`src/rtl/vcap_pkg.sv`:
```
// Shared types and constants for the video capture DRAM writer.
// Pixel formats, byte strobes, ctrl command layout and pixel packing helpers.
package vcap_pkg;

  localparam int PIX_RGB888 = 0;
  localparam int PIX_RGB565 = 1;

  localparam logic [3:0] STRB_FULL = 4'hF;
  localparam logic [3:0] STRB_LO   = 4'h3;

  typedef struct packed {
    logic [7:0]  len;
    logic [31:0] addr;
  } ctrl_cmd_t;

  // Input pixels arrive as {R,B,G}
  function automatic logic [31:0] pack888(input logic [23:0] rgb);
    return {rgb[23:16], rgb[7:0], rgb[15:8], 8'hFF};
  endfunction

  function automatic logic [15:0] rgb565(input logic [23:0] rgb);
    return {rgb[23:19], rgb[7:2], rgb[15:11]};
  endfunction

endpackage

```
`src/rtl/vcap_pixel_packer.sv`:
```
// Packs captured pixels into 32-bit DRAM words with byte strobes.
// o_eol marks the cycle in which the last word of a line has been emitted.
module vcap_pixel_packer
  import vcap_pkg::*;
#(
  parameter int PIX_MODE = PIX_RGB888
) (
  input  logic        clk,
  input  logic        rst_n,
  input  logic        i_clr,
  input  logic        i_pix_vld,
  input  logic [23:0] i_rgb,
  input  logic        i_line_end,
  output logic        o_we,
  output logic [35:0] o_data,
  output logic        o_eol,
  output logic        o_flush_pend
);

  logic        r_we;
  logic [35:0] r_data;

  assign o_we   = r_we;
  assign o_data = r_data;

  if (PIX_MODE == PIX_RGB565) begin : g_565
    logic [15:0] r_hold;
    logic        r_have;
    logic        r_flush;

    // An odd-length line leaves one pixel held; it goes out a cycle late
    assign o_flush_pend = i_line_end & r_have;
    assign o_eol        = (i_line_end & ~r_have) | r_flush;

    always_ff @(posedge clk) begin
      if (!rst_n) begin
        r_we    <= 1'b0;
        r_data  <= '0;
        r_hold  <= '0;
        r_have  <= 1'b0;
        r_flush <= 1'b0;
      end else begin
        r_we    <= 1'b0;
        r_flush <= 1'b0;
        if (i_pix_vld) begin
          if (r_have) begin
            r_we   <= 1'b1;
            r_data <= {STRB_FULL, rgb565(i_rgb), r_hold};
            r_have <= 1'b0;
          end else begin
            r_hold <= rgb565(i_rgb);
            r_have <= 1'b1;
          end
        end else if (o_flush_pend) begin
          r_we    <= 1'b1;
          r_flush <= 1'b1;
          r_data  <= {STRB_LO, 16'h0000, r_hold};
          r_have  <= 1'b0;
        end else if (i_clr) begin
          r_have <= 1'b0;
        end
      end
    end
  end else begin : g_888
    assign o_flush_pend = 1'b0;
    assign o_eol        = i_line_end;

    always_ff @(posedge clk) begin
      if (!rst_n) begin
        r_we   <= 1'b0;
        r_data <= '0;
      end else begin
        r_we <= i_pix_vld & ~i_clr;
        if (i_pix_vld)
          r_data <= {STRB_FULL, pack888(i_rgb)};
      end
    end
  end

endmodule

```
`src/rtl/vid_capture_dram_writer.sv`:
```
// Single-frame video grabber: packs pixels to DRAM words and issues
// per-line burst commands into double-buffered frame banks.
module vid_capture_dram_writer
  import vcap_pkg::*;
#(
  parameter int          H_ACTIVE   = 1600,
  parameter int          V_ACTIVE   = 1200,
  parameter int          BURST_LEN  = 64,
  parameter logic [31:0] FB_BASE    = 32'h0000_0000,
  parameter logic [31:0] BANK_BYTES = 32'h0080_0000,
  parameter int          PIX_MODE   = PIX_RGB888
) (
  input  logic        clk,
  input  logic        rst_n,
  input  logic        hsync,
  input  logic        vsync_n,
  input  logic        de,
  input  logic [23:0] rgb_data,
  input  logic        capture_sig,
  input  logic        ctrl_full,
  output logic [35:0] data_in,
  output logic        data_we,
  output logic [39:0] ctrl_in,
  output logic        ctrl_we,
  output logic        capture_rtn,
  output logic        capture_done,
  output logic        cur_bank,
  output logic        overflow
);

  localparam logic [15:0] H_LIM   = 16'(H_ACTIVE);
  localparam logic [15:0] V_LIM   = 16'(V_ACTIVE);
  localparam logic [7:0]  B_LEN   = 8'(BURST_LEN);
  localparam logic [31:0] B_BYTES = 32'(BURST_LEN * 4);
  localparam logic [31:0] STRIDE  = (PIX_MODE == PIX_RGB565)
                                    ? 32'((H_ACTIVE + 1) / 2 * 4)
                                    : 32'(H_ACTIVE * 4);

  logic        r_vs_d1;
  logic        r_vs_d2;
  logic        r_fs_pend;
  logic        r_cap;
  logic        r_done;
  logic        r_bank;
  logic        r_ovf;
  logic [15:0] r_x;
  logic [15:0] r_y;
  logic        r_dce_q;
  logic [31:0] r_line_addr;
  logic [31:0] r_burst_off;
  logic [7:0]  r_pend;
  logic        r_line_has;
  logic        r_cmd_v;
  ctrl_cmd_t   r_cmd;

  logic        w_dce;
  logic        w_cap_de;
  logic        w_line_end;
  logic        w_fs_edge;
  logic        w_fs;
  logic        w_pk_we;
  logic        w_pk_eol;
  logic        w_flush_pend;
  logic [35:0] w_pk_data;
  logic [7:0]  w_cnt;
  logic        w_full;
  logic        w_part;
  logic [31:0] w_bank_base;

  assign w_dce      = de & r_cap;
  assign w_cap_de   = w_dce & (r_x < H_LIM) & (r_y < V_LIM);
  assign w_line_end = r_dce_q & ~w_dce;
  assign w_fs_edge  = r_vs_d1 & ~r_vs_d2;
  // Frame start waits one cycle for a line-end flush to leave the packer
  assign w_fs       = (w_fs_edge | r_fs_pend) & ~w_flush_pend;

  assign w_cnt       = r_pend + {7'd0, w_pk_we};
  assign w_full      = w_pk_we & (w_cnt == B_LEN);
  assign w_part      = w_pk_eol & ~w_full & (w_cnt != 8'd0);
  assign w_bank_base = r_bank ? FB_BASE : FB_BASE + BANK_BYTES;

  vcap_pixel_packer #(
    .PIX_MODE (PIX_MODE)
  ) u_packer (
    .clk          (clk),
    .rst_n        (rst_n),
    .i_clr        (w_fs),
    .i_pix_vld    (w_cap_de),
    .i_rgb        (rgb_data),
    .i_line_end   (w_line_end),
    .o_we         (w_pk_we),
    .o_data       (w_pk_data),
    .o_eol        (w_pk_eol),
    .o_flush_pend (w_flush_pend)
  );

  always_ff @(posedge clk) begin
    if (!rst_n) begin
      r_vs_d1     <= 1'b0;
      r_vs_d2     <= 1'b0;
      r_fs_pend   <= 1'b0;
      r_cap       <= 1'b0;
      r_done      <= 1'b0;
      r_bank      <= 1'b0;
      r_ovf       <= 1'b0;
      r_x         <= '0;
      r_y         <= '0;
      r_dce_q     <= 1'b0;
      r_line_addr <= '0;
      r_burst_off <= '0;
      r_pend      <= '0;
      r_line_has  <= 1'b0;
      r_cmd_v     <= 1'b0;
      r_cmd       <= '0;
    end else begin
      r_vs_d1   <= ~vsync_n;
      r_vs_d2   <= r_vs_d1;
      r_fs_pend <= (w_fs_edge | r_fs_pend) & w_flush_pend;
      r_dce_q   <= w_dce;
      r_done    <= w_fs & r_cap;

      if (w_fs) begin
        r_cap <= capture_sig;
        if (r_cap)
          r_bank <= ~r_bank;
      end

      if (hsync | w_fs)
        r_x <= '0;
      else if (w_dce && r_x < H_LIM)
        r_x <= r_x + 16'd1;

      if (w_fs)
        r_y <= '0;
      else if (w_line_end && r_y < V_LIM)
        r_y <= r_y + 16'd1;

      r_cmd_v <= w_full | w_part;
      if (w_full | w_part) begin
        r_cmd.len  <= w_full ? B_LEN : w_cnt;
        r_cmd.addr <= w_bank_base + r_line_addr + r_burst_off;
      end

      if (r_cmd_v & ctrl_full)
        r_ovf <= 1'b1;

      if (w_fs) begin
        r_pend      <= '0;
        r_burst_off <= '0;
        r_line_addr <= '0;
        r_line_has  <= 1'b0;
      end else if (w_pk_eol) begin
        r_pend      <= '0;
        r_burst_off <= '0;
        r_line_has  <= 1'b0;
        if (r_line_has | w_pk_we)
          r_line_addr <= r_line_addr + STRIDE;
      end else begin
        r_pend <= w_full ? 8'd0 : w_cnt;
        if (w_full)
          r_burst_off <= r_burst_off + B_BYTES;
        if (w_pk_we)
          r_line_has <= 1'b1;
      end
    end
  end

  assign data_in      = w_pk_data;
  assign data_we      = w_pk_we;
  assign ctrl_in      = r_cmd;
  assign ctrl_we      = r_cmd_v & ~ctrl_full;
  assign capture_rtn  = r_cap;
  assign capture_done = r_done;
  assign cur_bank     = r_bank;
  assign overflow     = r_ovf;

endmodule

```
`config.mk`:
```
export PLATFORM = ihp-sg13g2
export DESIGN_NAME = vid_capture_dram_writer
export DESIGN_NICKNAME = d
export VERILOG_FILES = /design/src/rtl/vcap_pkg.sv /design/src/rtl/vcap_pixel_packer.sv /design/src/rtl/vid_capture_dram_writer.sv
export SDC_FILE = /design/constraint.sdc
export NUM_CORES = 1
export LEC_CHECK = 0
export BUFFER_PORTS_ARGS = -buffer_cell sg13g2_buf_1
export CAP_MARGIN = 40
export CORE_ASPECT_RATIO = 1.5
export CORE_MARGIN = 22
export CORE_UTILIZATION = 57
export DETAILED_ROUTE_END_ITERATION = 10
export PLACE_DENSITY = 0.8
export SLEW_MARGIN = 20
export SYNTH_ARGS = -nofsm -noshare
export SYNTH_HDL_FRONTEND = slang
export SYNTH_HIERARCHICAL = 1
export SYNTH_SLANG_ARGS = --single-unit
```
`constraint.sdc`:
```
create_clock -name clk -period 4 [get_ports clk]
set_clock_uncertainty 0.2 [all_clocks]
set_input_delay 0.8 -clock clk [delete_from_list [all_inputs] [get_ports clk]]
set_output_delay 0.8 -clock clk [all_outputs]
set_load 0.02 [all_outputs]
```
==> impl_metrics.py, run 1 <==
metrics = {
    "clocking": {
        "cts_buffers": 49,
        "cts_sinks": 156,
        "ctsHoldBuffers": 0,
        "cts_setup_buffers": 0,
        "cts_max_level": 5,
        "clock_latency_ns": 0.37,
        "ctsResizeCount": 0,
        "cts_root_buf": "buf_8",
        "clk_pin_slew_ns": 0.03,
        "cts_tree": "done",
        "cts_buffer_depth": 3,
    },
    "grt": {
        "grt_pass1_vias": 7225,
        "antenna_found_initial": 0,
        "gr-total-overflow": 0,
        "grt_pass1_wl_mm": 47.2,
        "grt_use_total_pct": 8.60,
        "grt_max_degree": 17,
    },
    "timing": {
        "min_period_over_period_pct": 66.5,
        "max_freq_mhz": 376,
        "worst_pin_slew_ns": 0.462,
        "relSlewSlack_pct": 81.6,
        "worst_hold_slack_ns": 0.0714,
        "drv_fanout": 1,
        "period_needed_ns": 2.66,
        "rsz0062_at_grt": "false",
        "setup_violations": 0,
        "slew_violations": 0,
        "finalHoldViolations": 0,
        "tns_ns": 0,
        "fin_ws_ns": 1.34,
    },
    "floorplan": {
        "core_area_mm2": 0.0292,
        "nWellTaps": 0,
        "start_util_pct": 58.1,
        "ios": 113,
        "die_x_um": 185,
        "rows": 55,
        "dieArea_mm2": 0.0472,
        "fp.dieH_um": 255,
    },
    "yosys": {
        "avgSynthCellArea_um2": 16.0,
        "synth_cell_types": 40,
        "ys_seq_elements": 156,
        "seq_area_frac_synth_pct": 45.0,
        "synth_warnings": 4,
        "synthCells": 1061,
        "syn_area_mm2": 0.0170,
        "synth-main-ff-cell": "dfrbpq_1",
    },
    "min_path": {
        "whs_path_depth": 1,
        "worstHoldStart": "r_x[14]",
        "hold_path_class": "reg -> reg",
        "min_to": "r_x[14]",
    },
    "drt": {
        "metal3WireLength_mm": 11.3,
        "drc": 0,
        "via_per_inst": 5.56,
        "drt_first_pass_iters": 4,
        "drtIter0Drc": 379,
        "dr_total_vias": 7305,
        "metal4WireLength_mm": 1.50,
        "drt-metal2-wl_mm": 16.9,
        "routedWlPerCell_um": 22.6,
        "ant_nets": 0,
        "highest_layer": "Metal4",
        "finalWirelength_mm": 29.7,
    },
    "outcome": {
        "outcome": "finished with violations",
        "violations": "fanout limit",
    },
    "placed_design": {
        "place.gp.congestion": 0.542,
        "io_buffers": 104,
        "hpwl_mm": 22.8,
        "place_ws_ns": 1.05,
    },
    "critical_path": {
        "r2r-start": "u_packer/o_we",
        "crit_buf_inv": 1,
        "crit_fanout": 5,
        "crit_chain": "buf_1 -> nand2_1 -> and2_1 -> o21ai_1 -> a21oi_2 -> nand4_1 -> nor2_2 -> and4_1 -> and4_1 -> and2_2 -> nand4_1 -> xor2_1 -> nor2_2",
        "cp-start-kind": "input pin",
        "cpMaxStageDelayCell": "and4_1",
        "worst_ep_required_time_ns": 4.04,
        "cpPeakStageDelay_ns": 0.28,
        "path_delay_family": "simple AND/OR/NAND/NOR gates",
        "worst_setup_path_end_kind": "register",
        "rrSetupSlack_ns": 1.48,
        "worstPathArrival_ns": 2.70,
        "reg2reg_depth": 10,
        "timing.rr.end": "ctrl_in[31]",
        "criticalPathCategory": "in -> reg",
    },
    "power": {
        "vdd_drop_max_mv": 9.00,
        "p_total_uw": 3920,
        "leakage_uw": 0.714,
        "power.density_mw_per_mm2": 201,
    },
    "layout": {
        "layout.nets": 1343,
        "antenna_cells": 0,
        "final_cell_mix": "156 x dfrbpq_1, 156 x tiehi, 155 x nor2_1, 155 x buf_1, 88 x xnor2_1",
        "syn2layout_area_growth_pct": 14.7,
        "drive_above_1_share_pct": 5.25,
        "final_core_util_pct": 66.6,
    },
    "run": {
        "maxCapViolations": 0,
    },
}
[cell type report]
cell class / instances / area [um^2]
inverter: 39 / 212
tie: 165 / 1200
fill: 1418 / 9760
multi-input combinational: 746 / 7780
clock inverter: 4 / 21.8
clock buffer: 49 / 1500
timing repair buffer: 155 / 1120
sequential: 156 / 7640
[worst max path at each step]
stage	start	endpoint	slack, ns	cells after the start
finish	de	r_line_addr[31]	1.34	13
global route	de	r_line_addr[31]	1.18	13
CTS	de	r_line_addr[31]	1.37	13
detailed placement	de	r_line_addr[31]	1.05	13
global placement	de	r_line_addr[31]	1.15	13
floorplan	de	r_line_addr[31]	1.22	15
[synthesized netlist by cell type (6+ instances only)]
library cell  instances  area share [%]
nand3_1              34             1.8
buf_1                63             2.7
o21ai_1              47             2.5
xnor2_1              88             7.5
a21o_1               13            0.97
nor3_1               16            0.85
nor4_1                6            0.38
buf_4                12             1.0
and4_1               10            0.85
buf_8                12             1.7
nand2_1              72             3.1
buf_2                25             1.3
nand4_1              28             1.8
inv_1                39             1.2
a22oi_1              12            0.77
mux2_2                6            0.71
a21oi_1              56             3.0
nand2b_1              6            0.32
and2_1               61             3.3
nor2b_1               7            0.37
mux2_1               24             2.6
dfrbpq_1            156              45
or2_1                11            0.59
and3_1                9            0.67
nor2_1              155             6.6
a221oi_1             13             1.1
xor2_1               47             4.0
[cell families after synthesis]
family / count (synthesis) / share of synthesized area, %
mux: 30 / 3.27
buf+inv: 155 / 9.04
xor+xnor: 135 / 11.5
other cells: 4 / 0.171
flops: 156 / 45.0
simple gates: 438 / 22.5
compound gates: 143 / 8.52
[sequential cells by signal, summed over array words and instances (netlist names), 8 cells and up]
| signal | flops |
|---|---|
| ctrl_in | 32 |
| r_burst_off | 24 |
| r_line_addr | 24 |
| r_pend | 8 |
| r_x | 16 |
| r_y | 16 |
| u_packer/o_data | 25 |
[per-layer routing]
metal	up-vias	GRT usage, %
Metal1	3939	-
Metal2	3157	23.6
Metal3	209	11.6
Metal4	0	0.643
Metal5	-	0
[worst reg2reg max path, delay by kind of cell, from the launching register on]
family	cells	stage delay (ns)
AOI/OAI and AO/OA	4	0.75
buffers and inverters	1	0.28
DFF	1	0.26
and+or+nand+nor	5	0.91
[metrics by stage]
stage,instances,area [um^2]
floorplan,1222,18200
global placement,1261,18000
detailed placement,1261,18000
CTS,1314,19500
global route,1314,19500
finish,1314,19500
[power breakdown]
part	switching [uW]	internal, uW
Clock	536	1190
Sequential	2.46	2120
Combinational	57.3	19.7
Power figures use the tool's default switching activity.
==> inputs of run 2 (changes only) <==
--- a/config.mk
+++ b/config.mk
@@ -9,9 +9,9 @@
 export CAP_MARGIN = 40
 export CORE_ASPECT_RATIO = 1.5
 export CORE_MARGIN = 22
-export CORE_UTILIZATION = 57
+export CORE_UTILIZATION = 54
 export DETAILED_ROUTE_END_ITERATION = 10
-export PLACE_DENSITY = 0.8
+export PLACE_DENSITY = 0.79
 export SLEW_MARGIN = 20
 export SYNTH_ARGS = -nofsm -noshare
 export SYNTH_HDL_FRONTEND = slang
==> constraint.sdc (replaced) <==
create_clock -name clk -period 2.4 [get_ports clk]
set_clock_uncertainty 0.2 [all_clocks]
set_input_delay 0.48 -clock clk [delete_from_list [all_inputs] [get_ports clk]]
set_output_delay 0.48 -clock clk [all_outputs]
set_load 0.02 [all_outputs]
==> impl_metrics.py, run 2 (synthesis results as in run 1) <==
metrics = {
    "timing": {
        "slew_violations": 0,
        "worst_pin_slew_ns": 0.429,
        "setup_violations": 0,
        "worst_hold_slack_ns": 0.0693,
        "finalHoldViolations": 0,
        "rsz0062_at_grt": "true",
        "tns_ns": 0,
        "max_freq_mhz": 442,
        "relSlewSlack_pct": 82.9,
        "drv_fanout": 1,
        "period_needed_ns": 2.26,
        "min_period_over_period_pct": 94.2,
    },
    "clocking": {
        "clk_pin_slew_ns": 0.03,
        "clock_latency_ns": 0.38,
        "cts_tree": "done",
        "cts_buffer_depth": 3,
        "cts_sinks": 156,
        "cts_root_buf": "buf_8",
        "cts_buffers": 49,
        "cts_max_level": 5,
    },
    "floorplan": {
        "core_area_mm2": 0.0311,
        "nWellTaps": 0,
        "fp.dieH_um": 261,
        "dieArea_mm2": 0.0493,
        "ios": 113,
        "rows": 57,
        "die_x_um": 189,
        "start_util_pct": 54.6,
    },
    "grt": {
        "gr-total-overflow": 0,
        "grt_pass1_vias": 7212,
        "metal3_usage_pct": 10.8,
        "grt_use_total_pct": 8.15,
        "grt_max_degree": 17,
        "top_usage_layer": "Metal2",
        "grt_pass1_wl_mm": 47.0,
        "grt_use_metal4_pct": 0.0451,
        "grtUsagemetal2_pct": 23.2,
        "antenna_found_initial": 0,
    },
    "placed_design": {
        "dp.cells": 1290,
        "io_buffers": 104,
        "place.gp.congestion": 0.546,
        "hpwl_mm": 23.2,
    },
    "power": {
        "leakage_uw": 0.811,
        "pwr-share-clk_pct": 44.1,
        "p_sw_uw": 1010,
        "vdd_drop_max_mv": 5.52,
        "intPower_uw": 5550,
        "power.density_mw_per_mm2": 332,
        "p_comb_share_pct": 2.0,
        "seqPwrFrac_pct": 53.9,
        "switching_share_pct": 15.4,
    },
    "drt": {
        "drt_first_pass_iters": 4,
        "drc": 0,
        "finalWirelength_mm": 30.0,
        "via_per_inst": 5.57,
        "drtIter0Drc": 385,
        "metal4WireLength_mm": 1.24,
        "drt-metal2-wl_mm": 17.5,
        "metal3WireLength_mm": 11.3,
        "ant_nets": 0,
        "dr_total_vias": 7504,
        "routedWlPerCell_um": 22.3,
    },
    "critical_path": {
        "worstPathArrival_ns": 2.30,
        "worst_ep_required_time_ns": 2.44,
        "worst_setup_path_end_kind": "register",
        "crit_fanout": 6,
        "criticalPathCategory": "reg -> reg",
        "cp-start-kind": "register",
    },
    "layout": {
        "instances_no_fill": 1348,
        "syn2layout_area_growth_pct": 16.4,
        "final_core_util_pct": 63.5,
        "final_common_cell": "buf_1",
        "layout.nets": 1377,
        "drive_above_1_share_pct": 6.08,
        "antenna_cells": 0,
        "final_cell_mix": "179 x buf_1, 156 x dfrbpq_1, 156 x tiehi",
        "largest_reg_flops": 32,
        "n_fill_cell": 1596,
    },
    "outcome": {
        "outcome": "finished with violations",
        "violations": "fanout limit",
    },
    "run": {
        "maxCapViolations": 0,
    },
    "min_path": {
        "hold_path_class": "reg -> reg",
    },
}
[run 2: cell types whose count changed in the layout (fill, tap and decap cells not counted), sizes merged]
cell	change
buf	+33
dlygate4sd3	+1
[run 2: power groups by stage]
stage | clock, uW | sequential [uW] | combinational (uW)
floorplan | 0 | 3570 | 90.3
global placement | 0 | 3570 | 124
detailed placement | 0 | 3570 | 126
CTS | 2920 | 3540 | 126
global route | 3040 | 3540 | 149
finish | 2890 | 3540 | 132
[run 2: final cells by class]
class                      count  area (um^2)  share of cell area, %
tie                          165         1200                   6.06
inverter                      39          212                   1.07
timing repair buffer         189         1400                   7.09
multi-input combinational    746         7790                   39.4
clock inverter                 4         21.8                  0.110
sequential                   156         7640                   38.7
clock buffer                  49         1500                   7.61
[run 2: metrics by stage]
step	power, uW	setup WS (ns)	instance area, um^2
2_1_floorplan	3660	0.00755	18200
6_report	6560	0.139	19800
3_5_place_dp	3690	0.125	18200
5_1_grt	6730	-0.0705	19800
3_3_place_gp	3690	0.132	18200
4_1_cts	6590	0.0676	19700
[run 2: metal layers]
layer	share of wire, %	vias up
Metal2	58	3272
Metal1	-	3998
Metal4	4.1	0
Metal3	38	234
Metal5	0	-
[run 2: what timing repair did]
action / CTS / global route
gates resized for setup: 0 / 5
setup buffers: 0 / 4
hold buffers: 0 / 1
endpoints found under the setup margin: 0 / 23
hold endpoints to repair: 0 / 1
[run 2: worst paths after layout]
path                                 startpoint          end  slack [ns]  depth (start not counted)
worst max-delay path            r_line_addr[20]  ctrl_in[31]        0.14                         10
worst min register to register          r_x[14]      r_x[14]        0.07                          1
worst max register to register  r_line_addr[20]  ctrl_in[31]        0.14                         10
worst min-delay path                    r_x[14]      r_x[14]        0.07                          1
[run 2: worst max-delay path, cell delays in order, from the launching register on]
cell,delay [ns]
dfrbpq_1,0.24
xor2_1,0.20
mux2_1,0.21
a221oi_1,0.19
nand3b_1,0.12
and4_1,0.22
nand4_1,0.14
a221oi_1,0.26
a221oi_1,0.17
a21o_1,0.15
nand3b_1,0.04
==> inputs of run 3 (changes only) <==
--- a/config.mk
+++ b/config.mk
@@ -5,12 +5,14 @@
 export SDC_FILE = /design/constraint.sdc
 export NUM_CORES = 1
 export LEC_CHECK = 0
+export ABC_AREA = 1
 export BUFFER_PORTS_ARGS = -buffer_cell sg13g2_buf_1
 export CAP_MARGIN = 40
 export CORE_ASPECT_RATIO = 1.5
 export CORE_MARGIN = 22
-export CORE_UTILIZATION = 54
+export CORE_UTILIZATION = 53
 export DETAILED_ROUTE_END_ITERATION = 10
+export GPL_ROUTABILITY_DRIVEN = 0
 export PLACE_DENSITY = 0.79
 export SLEW_MARGIN = 20
 export SYNTH_ARGS = -nofsm -noshare
==> impl_metrics.py, run 3 <==
metrics = {
    "critical_path": {
        "critPathMostFrequentCell": "buf_1",
        "cp-start-kind": "register",
        "cpMaxStageDelayCell": "dfrbpq_2",
        "timing.rr.end": "r_burst_off[11]",
        "r2r-start": "r_pend[1]",
        "worst_setup_path_end_kind": "register",
        "endpoint": "r_burst_off[11]",
        "reg2reg_depth": 23,
        "worstPathArrival_ns": 2.69,
        "worst_ep_required_time_ns": 2.45,
        "criticalPathCategory": "reg -> reg",
        "crit_chain": "nand3_1 -> buf_1 -> xnor2_1 -> nor3_1 -> nand3_1 -> nor3_2 -> nand3_1 -> buf_2 -> nor3_2 -> nand2_2 -> nor2_2 -> buf_1 -> buf_1 -> buf_1 -> buf_1 -> buf_1 -> buf_1 -> buf_1 -> buf_1 -> buf_1 -> buf_1 -> buf_2 -> nor3_1",
        "startpoint": "r_pend[1]",
        "cpPeakStageDelay_ns": 0.19,
        "rrSetupSlack_ns": -0.24,
        "crit_fanout": 2,
    },
    "drt": {
        "finalWirelength_mm": 27.9,
        "routedWlPerCell_um": 19.4,
        "ant_nets": 0,
        "drtIter0Drc": 389,
        "dr_total_vias": 7131,
        "via_per_inst": 4.97,
        "drt_first_pass_iters": 5,
        "drc": 0,
    },
    "yosys": {
        "yosysTopAreaCell": "dfrbpq_1",
        "yosys-top-cells-count": "166 x nand2_1, 156 x dfrbpq_1, 148 x inv_1",
        "synthCells": 1044,
        "synth_top_area_share_pct": 49.6,
        "avgSynthCellArea_um2": 14.8,
        "synth_warnings": 4,
        "synth_cell_types": 33,
        "yosysMostFrequentCell": "nand2_1",
        "syn_area_mm2": 0.0154,
        "ys_seq_elements": 156,
        "synth-main-ff-cell": "dfrbpq_1",
        "synth_area_leaders": "dfrbpq_1 50%, nand2_1 7.8%, nor2_1 5.6%, inv_1 5.2%, xnor2_1 3.9%",
        "seq_area_frac_synth_pct": 49.6,
    },
    "power": {
        "intPower_uw": 5600,
        "p_sw_uw": 995,
        "switching_share_pct": 15.1,
        "power.density_mw_per_mm2": 340,
        "vdd_drop_max_mv": 4.61,
        "pwr-share-clk_pct": 43.0,
        "p_comb_share_pct": 3.0,
        "seqPwrFrac_pct": 54.0,
        "leakage_uw": 0.696,
    },
    "clocking": {
        "cts_tree": "done",
        "cts_root_buf": "buf_8",
        "clk_pin_slew_ns": 0.02,
        "cts_sinks": 156,
        "ctsHoldBuffers": 0,
        "cts_buffers": 49,
        "cts_buffer_depth": 3,
        "clock_latency_ns": 0.38,
        "cts_max_level": 5,
    },
    "timing": {
        "min_period_over_period_pct": 110,
        "max_freq_mhz": 379,
        "setup_violations": 7,
        "slew_violations": 0,
        "drv_fanout": 1,
        "fin_ws_ns": -0.239,
        "worst_pin_slew_ns": 0.272,
        "period_needed_ns": 2.64,
        "finalHoldViolations": 0,
        "rsz0062_at_grt": "true",
        "tns_ns": -0.599,
        "relSlewSlack_pct": 89.1,
    },
    "outcome": {
        "violations": "fanout limit, setup timing",
        "outcome": "finished with violations",
    },
    "layout": {
        "syn2layout_area_growth_pct": 26.1,
        "n_fill_cell": 1426,
        "final_cell_mix": "226 x buf_1, 156 x tiehi, 149 x inv_1, 149 x dfrbpq_1, 133 x nand2_1",
        "layout.nets": 1464,
        "seq_area_mm2": 0.00765,
        "antenna_cells": 0,
        "final_common_cell": "buf_1",
        "drive_above_1_share_pct": 12.6,
        "multiInputGateArea_mm2": 0.00648,
        "final_core_util_pct": 67.4,
        "largest_reg_flops": 32,
    },
    "min_path": {
        "hold_path_class": "reg -> reg",
    },
    "grt": {
        "metal3_usage_pct": 10.7,
        "grtUsagemetal2_pct": 21.7,
        "grt_use_metal4_pct": 0.250,
        "grt_pass1_wl_mm": 42.5,
        "grt_pass1_vias": 6801,
        "antenna_found_initial": 0,
        "top_usage_layer": "Metal2",
        "gr-total-overflow": 0,
        "grt_use_total_pct": 7.85,
        "grt_max_degree": 17,
    },
    "floorplan": {
        "fp.dieH_um": 253,
        "start_util_pct": 53.4,
        "die_x_um": 183,
        "ios": 113,
        "nWellTaps": 0,
        "core_area_mm2": 0.0288,
        "rows": 55,
        "dieArea_mm2": 0.0463,
    },
    "placed_design": {
        "io_buffers": 104,
        "hpwl_mm": 20.7,
    },
    "run": {
        "maxCapViolations": 0,
    },
}
[run 3: layout make-up]
class / count / share of cell area [%]
sequential: 156 / 39.4
multi-input combinational: 678 / 33.4
timing repair buffer: 232 / 8.73
clock buffer: 50 / 7.78
tie: 165 / 6.16
inverter: 151 / 4.43
clock inverter: 4 / 0.112
[run 3: metal layers]
metal | vias up | wire (um)
Metal2 | 2966 | 16000
Metal4 | 6 | 1490
Metal5 | - | 45
Metal1 | 3955 | -
Metal3 | 204 | 10400
[run 3: cells by family (layout without fill, tap and decap cells)]
kind of cell / count (synthesis) / count (layout) / share of synthesized area (%)
compound gates: 107 / 107 / 6.44
buf+inv: 206 / 437 / 9.61
flops: 156 / 156 / 49.6
xor+xnor: 71 / 71 / 6.69
other cells: 4 / 165 / 0.188
simple gates: 500 / 500 / 27.5
[run 3: worst min path at each step]
stage	startpoint	end	cells after the start
2_1_floorplan	r_vs_d1	r_vs_d2	2
3_3_place_gp	r_vs_d1	r_vs_d2	2
3_5_place_dp	r_vs_d1	r_vs_d2	2
4_1_cts	vsync_n	r_vs_d1	2
5_1_grt	r_vs_d1	r_vs_d2	2
6_report	r_vs_d1	r_vs_d2	2
[run 3: stage by stage]
stage	cell area [um^2]	power [uW]	setup slack, ns	hold WS (ns)	std cells
final	19400	6600	-0.239	0.0373	1436
after global routing	19400	6790	-0.354	0.00915	1436
after CTS	18900	6630	-0.0634	0.0341	1392
after detailed placement	17200	3780	-0.0441	0.0556	1323
after global placement	17200	3780	0.0408	0.0511	1323
after floorplan	16600	3740	-0.0479	0.0468	1205
[run 3: repair_timing]
item / CTS / global route
gates resized for setup: 6 / 61
setup buffers: 15 / 48
pin swaps: 11 / 23
setup endpoints to repair: 6 / 23
[run 3: worst max-delay path: cells and delay by family, from the launching register on]
family / cells / cell delay, ns
flops: 1 / 0.19
buf+inv: 13 / 1.09
simple gates: 9 / 0.94
xor+xnor: 1 / 0.13
[run 3: power by group through the flow]
stage          logic [uW]  clock network [uW]  registers [uW]
6_report              197                2840            3560
5_1_grt               221                3010            3560
4_1_cts               192                2880            3560
3_5_place_dp          191                   0            3590
3_3_place_gp          188                   0            3590
2_1_floorplan         143                   0            3600
